--- src/rtl/sensor_input_conditioner.sv ---
// Purpose : synchronise, debounce and qualify the six raw irrigation field sensors.
// Latency : 2 sync edges + DEBOUNCE_COUNT sample ticks (PRESCALE=1: new level out at edge N+1+DEBOUNCE_COUNT).
// Backpress: none; level-based outputs that are always valid, no handshake.
//
// Ports:
//   clock, reset_n            : sole clock; synchronous active-low reset
//   *_raw                     : six asynchronous raw sensor levels
//   low/mid/high_water_level  : debounced water probes (registered)
//   earth/air_humidity,
//   low_temperature           : debounced climate sensors (registered)
//   sensors_ready             : debounced set is trustworthy (initial settle done)
//   sensor_fault              : sticky water-probe inconsistency flag
//
// Optional feature macro: SENSOR_FAULT_LATCH_EN
//   defined   -> water-probe inconsistency fault FSM is built
//   undefined -> sensor_fault is tied low
module sensor_input_conditioner #(
  parameter int PRESCALE       = 1000,
  parameter int DEBOUNCE_COUNT = 4
) (
  input  logic clock,
  input  logic reset_n,
  input  logic low_water_level_raw,
  input  logic mid_water_level_raw,
  input  logic high_water_level_raw,
  input  logic earth_humidity_raw,
  input  logic air_humidity_raw,
  input  logic low_temperature_raw,
  output logic low_water_level,
  output logic mid_water_level,
  output logic high_water_level,
  output logic earth_humidity,
  output logic air_humidity,
  output logic low_temperature,
  output logic sensors_ready,
  output logic sensor_fault
);

  localparam int NCH = 6;
  localparam int PW  = (PRESCALE > 1) ? $clog2(PRESCALE) : 1;
  localparam int CW  = $clog2(DEBOUNCE_COUNT + 1);

  localparam logic [PW-1:0] PRESCALE_LAST = PW'(PRESCALE - 1);
  localparam logic [CW-1:0] DB_LAST       = CW'(DEBOUNCE_COUNT - 1);

  // Channel order used throughout: bit 0 = low water ... bit 5 = low temperature.
  logic [NCH-1:0] raw_vec;
  logic [NCH-1:0] sync1;
  logic [NCH-1:0] sync2;
  logic [NCH-1:0] deb_out;

  assign raw_vec = {low_temperature_raw, air_humidity_raw, earth_humidity_raw,
                    high_water_level_raw, mid_water_level_raw, low_water_level_raw};

  // ------------------------------------------------------------------
  // Two-flop synchronisers
  // ------------------------------------------------------------------
  always_ff @(posedge clock) begin
    if (!reset_n) begin
      sync1 <= '0;
      sync2 <= '0;
    end else begin
      sync1 <= raw_vec;
      sync2 <= sync1;
    end
  end

  // ------------------------------------------------------------------
  // Free-running sample prescaler
  // ------------------------------------------------------------------
  logic [PW-1:0] presc_cnt;
  logic          tick;

  // With PRESCALE=1 the counter is pinned at 0, so tick is high every cycle.
  assign tick = (presc_cnt == PRESCALE_LAST);

  always_ff @(posedge clock) begin
    if (!reset_n) begin
      presc_cnt <= '0;
    end else if (tick) begin
      presc_cnt <= '0;
    end else begin
      presc_cnt <= presc_cnt + PW'(1);
    end
  end

  // ------------------------------------------------------------------
  // Per-channel debounce: a new level must be seen on DEBOUNCE_COUNT
  // consecutive ticks; any tick agreeing with the output restarts the count.
  // ------------------------------------------------------------------
  for (genvar ch = 0; ch < NCH; ch++) begin : g_ch
    logic [CW-1:0] cnt;
    logic          out_q;

    always_ff @(posedge clock) begin
      if (!reset_n) begin
        cnt   <= '0;
        out_q <= 1'b0;
      end else if (tick) begin
        if (sync2[ch] == out_q) begin
          cnt <= '0;
        end else if (cnt == DB_LAST) begin
          out_q <= sync2[ch];
          cnt   <= '0;
        end else begin
          cnt <= cnt + CW'(1);
        end
      end
    end

    assign deb_out[ch] = out_q;
  end

  assign low_water_level  = deb_out[0];
  assign mid_water_level  = deb_out[1];
  assign high_water_level = deb_out[2];
  assign earth_humidity   = deb_out[3];
  assign air_humidity     = deb_out[4];
  assign low_temperature  = deb_out[5];

  // ------------------------------------------------------------------
  // Ready FSM: INIT counts DEBOUNCE_COUNT ticks after reset release.
  // run_q masks the tick that coincides with the release edge itself
  // (only possible when PRESCALE=1), so the settle period is always
  // DEBOUNCE_COUNT full ticks measured from the first out-of-reset edge.
  // ------------------------------------------------------------------
  typedef enum logic {RDY_INIT, RDY_READY} rdy_state_t;

  rdy_state_t    rdy_state;
  logic [CW-1:0] rdy_cnt;
  logic          run_q;
  logic          ready_q;

  always_ff @(posedge clock) begin
    if (!reset_n) begin
      rdy_state <= RDY_INIT;
      rdy_cnt   <= '0;
      run_q     <= 1'b0;
      ready_q   <= 1'b0;
    end else begin
      run_q <= 1'b1;
      case (rdy_state)
        RDY_INIT: begin
          if (tick && run_q) begin
            if (rdy_cnt == DB_LAST) begin
              rdy_state <= RDY_READY;
              ready_q   <= 1'b1;
            end else begin
              rdy_cnt <= rdy_cnt + CW'(1);
            end
          end
        end
        RDY_READY: begin
          ready_q <= 1'b1;
        end
        default: begin
          rdy_state <= RDY_INIT;
          ready_q   <= 1'b0;
        end
      endcase
    end
  end

  assign sensors_ready = ready_q;

  // ------------------------------------------------------------------
  // Optional water-probe consistency fault
  // ------------------------------------------------------------------
`ifdef SENSOR_FAULT_LATCH_EN
  typedef enum logic [1:0] {FLT_OK, FLT_SUSPECT, FLT_LATCHED} flt_state_t;

  flt_state_t flt_state;
  logic       fault_q;
  logic       invalid;

  // A higher probe wet while a lower one is dry cannot happen physically.
  assign invalid = (deb_out[2] & ~deb_out[1]) | (deb_out[1] & ~deb_out[0]);

  always_ff @(posedge clock) begin
    if (!reset_n) begin
      flt_state <= FLT_OK;
      fault_q   <= 1'b0;
    end else if (tick && ready_q) begin
      case (flt_state)
        FLT_OK: begin
          if (invalid) begin
            flt_state <= FLT_SUSPECT;
          end
        end
        FLT_SUSPECT: begin
          if (invalid) begin
            flt_state <= FLT_LATCHED;
            fault_q   <= 1'b1;
          end else begin
            flt_state <= FLT_OK;
          end
        end
        FLT_LATCHED: begin
          fault_q <= 1'b1;
        end
        default: begin
          flt_state <= FLT_OK;
          fault_q   <= 1'b0;
        end
      endcase
    end
  end

  assign sensor_fault = fault_q;
`else
  assign sensor_fault = 1'b0;
`endif

endmodule

--- config.mk ---
export PLATFORM = asap7
export DESIGN_NAME = sensor_input_conditioner
export DESIGN_NICKNAME = d
export VERILOG_FILES = /design/src/rtl/sensor_input_conditioner.sv
export SDC_FILE = /design/constraint.sdc
export NUM_CORES = 1
export LEC_CHECK = 0
export ABC_AREA = 1
export BUFFER_PORTS_ARGS = -buffer_cell BUFx2_ASAP7_75t_R
export CORE_ASPECT_RATIO = 1.25
export CORE_MARGIN = 3
export CORE_UTILIZATION = 53
export CORNER = WC
export DETAILED_ROUTE_END_ITERATION = 16
export PLACE_DENSITY = 0.75
export SLEW_MARGIN = 20
export SYNTH_ARGS = -nofsm -noshare
export SYNTH_HDL_FRONTEND = slang
export SYNTH_SLANG_ARGS = --single-unit
--- constraint.sdc ---
# times in ps, capacitances in fF
create_clock -name clock -period 500 [get_ports clock]
set_input_delay 150 -clock clock [delete_from_list [all_inputs] [get_ports clock]]
set_output_delay 150 -clock clock [all_outputs]
set_load 10 [all_outputs]
==> results of run 1 <==
-- kinds of logic after synthesis --
| family | synth area share (%) |
|---|---|
| AO/OA/AOI/OAI | 12.0 |
| XOR/XNOR | 3.63 |
| buffers and inverters | 7.67 |
| flip-flops | 42.9 |
| other | 0.124 |
| AND/OR/NAND/NOR | 33.6 |
-- per-layer routing --
layer	up-vias	wire, um	track usage [%]
M7	-	0	0
M6	0	0	0
M5	0	17	1.09
M4	14	28	1.31
M3	33	256	6.87
M2	1003	194	6.03
M1	831	-	-
-- placed cells by master (no fill, tap or decap), types with 3 or more instances in the layout --
cell type,count
DFFHQNx1,52
INVx1,35
NOR2x1,29
NAND2x1,25
BUFx2,22
AOI21x1,21
AND3x1,12
NAND3x1,10
AO21x1,10
OR3x1,10
AND2x2,10
NAND2x2,4
NOR2x2,4
XOR2x2,4
XNOR2x2,4
OAI21x1,4
AND2x4,3
-- power by group through the flow --
stage               clock network, mW  logic (mW)  registers (mW)
global placement                    0     0.00898           0.103
detailed placement                  0     0.00903           0.103
floorplan                           0     0.00806           0.103
global route                   0.0635     0.00944          0.0994
finish                         0.0602     0.00896          0.0992
CTS                            0.0609     0.00904          0.0992
-- flip-flops by register name, indices dropped and copies added, names as in the netlist, 3 cells and up --
signal	flops
sync1	6
g_ch.cnt	18
presc_cnt	10
sync2	6
rdy_cnt	3
-- area by class of cell --
class	instances	area (um2)	area share, %
flip-flops and latches	52	15.2	39.3
multi-input cells	158	17.4	45.2
repair buffers	17	1.24	3.22
tie cells	1	0.0437	0.114
inverters	39	1.79	4.65
well taps	64	1.87	4.84
clock buffers	7	1.01	2.61
-- through the flow --
step | area [um2] | hold WS [ps]
2_1_floorplan | 35.3 | 71.7
3_3_place_gp | 37.5 | 71.8
3_5_place_dp | 37.5 | 72.7
4_1_cts | 38.5 | 71.0
5_1_grt | 38.5 | 70.0
6_report | 38.5 | 70.5
-- worst register-to-register path: stages (launching register included) --
cell      delay [ps]
DFFHQNx1         134
NOR3x2            53
NAND3x2           60
NAND2x2           59
INVx1             48
AND3x1            46
-- path summary, 6_finish.rpt --
check	end	from	slack, ps	cells past startpoint
worst max register to register	presc_cnt[5]	presc_cnt[0]	77	5
worst min register to register	sync2[3]	sync1[3]	71	1
worst max-delay path	low_temperature	low_temperature	74	2
worst min-delay path	sync2[3]	sync1[3]	71	1
==> key figures, run 1 <==
Timing
  • Final Hold Fails: 0
  • Fmax: 2350 MHz
  • Setup Skew: 10.2 ps
  • Min Clock Period, post-route: 426 ps
  • Final setup TNS: 0 ps
  • Worst-Margin Slew: 152 ps
  • Max-slew violation count: 0
  • Final setup fails: 0
  • Slew Limit Headroom: 52.4%
  • RSZ-0062 raised after global routing: no
  • Period utilization: 85.2%
  • Final setup margin: 74.2 ps

Setup path
  • Worst path cell trace: INVx1, BUFx2
  • WP data arrival: 276 ps
  • Slowest CP cell: DFFHQNx1
  • Critical path startpoint category: register
  • Critical path type: register to output pin
  • Critical path endpoint category: output pin
  • Worst path required time: 350 ps
  • Crit path max fanout: 3
  • Worst path max stage delay: 107 ps
  • Delay-heaviest family, CP: flip-flops
  • Buf+Inv Stages, Crit Path: 2

Logic synthesis
  • Mapped Avg Cell Area: 0.138 um2
  • Dominant cell by count in the synthesized netlist: DFFHQNx1
  • Syn Nets: 265
  • Warnings, synthesis: 1
  • Area contributors post-synth: DFFHQNx1, NOR2x1, AOI21x1, NAND2x1, NAND3x1
  • Mapped cell area: 35.3 um2
  • Largest area contributor in the netlist: DFFHQNx1
  • Share of the synthesized area in the top cell type: 42.9%
  • Async S/R FF share, synth: 0%
  • Post-synth top cells: DFFHQNx1, INVx1, NOR2x1
  • Most used DFF post-synth: DFFHQNx1
  • Synth Register Bits: 52
  • Post-Synthesis Cells: 257
  • Cell variety after synth: 28
  • Post-synthesis sequential area ratio: 42.9%

Power
  • Clk pwr share: 35.8%
  • Sequential Power Share: 58.9%
  • P_int: 0.132 mW
  • Leak Pwr: 431 nW
  • Pwr Total: 0.168 mW
  • Combinational power share: 5.3%
  • Switching power: 0.0364 mW
  • Switch share: 21.6%
  • Peak VDD IR: 0.00204 V
  • Cell area power density: 4370 nW/um2

Route
  • Via count: 1,881
  • Avg WL per Cell: 1.47 um
  • ANT nets after route: 0
  • Final WL: 496 um
  • Initial drt markers: 24
  • DR DRC count: 0
  • DRT Pass-1 Iters: 3
  • Vias per cell: 5.57

Cells and area
  • Fillcell total: 338
  • Diodes inserted: 0
  • Area Overhead vs Synth: 9.03%
  • Finished Core Util: 61.6%
  • Share of layout cells above drive strength 1: 22.3%
  • Layout Cells excl Fill: 338
  • Nets@finish: 282

Die
  • Core area: 62.5 um2
  • Die H: 15.1 um
  • Die area: 201 um2
  • Core Rows: 32
  • Initial Util: 56.5%
  • Top-Level Pins: 16
  • Die extent in x: 13.3 um

Job
  • # Max-Cap Violations: 0

Min path
  • Worst hold path type: register to register

Clock network
  • CTS max path bufs: 2
  • CTS sink cnt: 52
  • Htree depth: 2
  • Hold buffers post-CTS: 0
  • Post-CTS Resized: 0
  • CTS Buf Count: 5
  • CTS tree: built
  • Post-CTS Setup Inserts: 0
  • Root Buffer: BUFx2
  • Worst-Skew Late Latency: 88 ps
  • Clk slew on worst S/H paths: 71 ps

Global route
  • Largest net degree at the start of global routing: 20
  • GRT Overall Usage: 3.17%
  • Vias in the first global route: 1,953
  • Global-route wire length before repair: 845 um
  • Grt total ovfl: 0

Place
  • Dpl cells: 331
  • PortBufs: 14
  • Placer congestion estimate: 0.517
  • Pre-CTS setup slack: 92.1 ps
  • HPWL Detailed: 389 um

Run status
  • Status: finished clean
(Power assumes the default switching activity.)
==> run 2, diff against run 1 <==
Settings changed: BUFFER_PORTS_ARGS -buffer_cell BUFx2_ASAP7_75t_R to -buffer_cell BUFx4_ASAP7_75t_R.
==> run 2 against run 1 <==
Effect of this change:
- clock power hardly changed
- via count is 2.9% higher
- sequential cell count stayed put
- sequential share of layout area is 0.41 points lower
- power is 0.13% higher
- wire length is 1.2% lower
- critical endpoint is now presc_cnt[5]
- largest power group unchanged
==> key figures, run 2 (synthesis results as in run 1) <==
Run status
  • Status: finished clean

Clock network
  • CTS Buf Count: 5 (unchanged)
  • Root Buffer: BUFx2
  • Clk slew on worst S/H paths: 71 ps (about the same)
  • CTS tree: built
  • Post-CTS Setup Inserts: 0 (unchanged)
  • Worst-Skew Late Latency: 87 ps (about the same)
  • Htree depth: 2 (unchanged)
  • Post-CTS Resized: 0 (unchanged)
  • CTS max path bufs: 2 (unchanged)
  • Hold buffers post-CTS: 0 (unchanged)
  • CTS sink cnt: 52 (unchanged)

Setup path
  • Buf+Inv Stages, Crit Path: 1 (-1)
  • Worst path cell trace: NOR3x1, NAND3x2, NAND2x2, INVx1, AND3x1
  • WP data arrival: 505 ps (+229 ps)
  • Critical path endpoint category: register
  • Critical path type: register to register
  • Worst path required time: 566 ps (+216 ps)
  • Critical path startpoint category: register
  • Crit path max fanout: 12 (+9)
  • Delay-heaviest family, CP: simple AND/OR/NAND/NOR gates
  • Slowest CP cell: DFFHQNx1
  • Worst path max stage delay: 117 ps (+9 ps)

Timing
  • Setup Skew: 9.70 ps (-0.526 ps)
  • Fmax: 2280 MHz (-2.9%)
  • RSZ-0062 raised after global routing: no
  • Worst-Margin Slew: 115 ps (-37.4 ps)
  • Max-slew violation count: 0 (unchanged)
  • Final setup margin: 61.4 ps (-12.8 ps)
  • Period utilization: 87.7% (+2.6 points)
  • Slew Limit Headroom: 64.1% (+12 points)
  • Min Clock Period, post-route: 439 ps (+12.8 ps)
  • Final setup TNS: 0 ps (unchanged)
  • WHS: 65.8 ps (-4.66 ps)
  • Final setup fails: 0 (unchanged)
  • Final Hold Fails: 0 (unchanged)

Route
  • Vias per cell: 5.73 (+2.9%)
  • Via count: 1,936 (+2.9%)
  • ANT nets after route: 0 (unchanged)
  • Initial drt markers: 33 (+38%)
  • DR DRC count: 0 (unchanged)
  • Final WL: 490 um (-1.2%)
  • Avg WL per Cell: 1.45 um (-1.2%)
  • M4 wire len: 29 um (+3.6%)
  • M2 WL: 187 um (-3.6%)
  • DRT Pass-1 Iters: 2 (-1)
  • DR WL M3: 255 um (-0.39%)

Power
  • Peak VDD IR: 0.00155 V (-24%)
  • Cell area power density: 4330 nW/um2 (-0.92%)
  • Pwr Total: 0.169 mW (+0.13%)
  • Leak Pwr: 449 nW (+4.3%)

Global route
  • Grt total ovfl: 0 (unchanged)
  • GRT Overall Usage: 3.18% (+0.010 points)
  • Largest net degree at the start of global routing: 16 (-20%)
  • Global-route wire length before repair: 853 um (+0.95%)
  • Vias in the first global route: 1,963 (+0.51%)

Cells and area
  • Area Overhead vs Synth: 10.2%
  • Nets@finish: 282 (unchanged)
  • Commonest non-fill, non-tap cell in the layout: DFFHQNx1
  • Fillcell total: 356 (+5.3%)
  • Diodes inserted: 0 (unchanged)
  • Largest Register: g_ch.cnt
  • Biggest registers after layout: g_ch.cnt x18, presc_cnt x10
  • Most frequent cells in the layout: DFFHQNx1, INVx1, NOR2x1, NAND2x1, AOI21x1
  • Max FFs per register: 18 (unchanged)
  • Share of layout cells above drive strength 1: 22.3% (unchanged)

Die
  • Top-Level Pins: 16 (unchanged)
  • Core Rows: 32 (unchanged)
  • Die area: 201 um2 (unchanged)
  • Die extent in x: 13.3 um (unchanged)
  • Core area: 62.5 um2 (unchanged)
  • Initial Util: 56.5% (unchanged)
  • Die H: 15.1 um (unchanged)

Place
  • Placer congestion estimate: 0.503 (-2.7%)
  • PortBufs: 14 (unchanged)
  • Pre-CTS setup slack: 67.8 ps (-24.3 ps)
  • HPWL Detailed: 381 um (-2.1%)

Job
  • # Max-Cap Violations: 0 (unchanged)

Min path
  • Worst hold path type: register to register
## run 2: cell types whose count changed in the layout (fill, tap and decap cells not counted)
cell | previous run | this run
BUFx2 | 22 | 8
BUFx4 | 0 | 14
## run 2: cell type report
type | count | area [um2] | area share, %
tie | 1 | 0.0437 | 0.112
clock buffer | 7 | 1.01 | 2.58
timing repair buffer | 17 | 1.65 | 4.23
multi-input combinational | 158 | 17.4 | 44.7
inverter | 39 | 1.79 | 4.61
tap | 64 | 1.87 | 4.79
sequential | 52 | 15.2 | 38.9
## run 2: metrics by stage
step | instances | utilization, % | instance area, um2
after CTS | 338 | 62.3 | 38.9
after floorplan | 257 | - | 35.3
final | 338 | 62.3 | 38.9
after global placement | 331 | 60.7 | 37.9
after detailed placement | 331 | 60.7 | 37.9
after global routing | 338 | 62.3 | 38.9
## run 2: power by group
group | internal (mW) | leakage [nW] | switching (mW)
sequential | 0.0975 | 135 | 0.00144
clock | 0.0304 | 18.9 | 0.0296
combinational | 0.00402 | 295 | 0.00514
total | 0.132 | 449 | 0.0361
## run 2: routing by layer
metal	global-route usage [%]	vias up	share of wire (%)
M1	-	831	-
M2	6.12	1039	38
M3	6.70	46	52
M4	1.39	20	5.9
M5	1.19	0	3.7
M6	0	0	0
M7	0	-	0
## run 2: worst paths after layout
check	slack, ps	endpoint	from	cells past startpoint
worst min register to register	66	sync2[0]	sync1[0]	1
worst max-delay path	61	presc_cnt[5]	presc_cnt[7]	5
worst max register to register	61	presc_cnt[5]	presc_cnt[7]	5
worst min-delay path	66	sync2[0]	sync1[0]	1
## run 2: worst register-to-register path, stage by stage, from the launching register on
cell      delay (ps)
DFFHQNx1         117
NOR3x1            61
NAND3x2           78
NAND2x2           68
INVx1             49
AND3x1            46
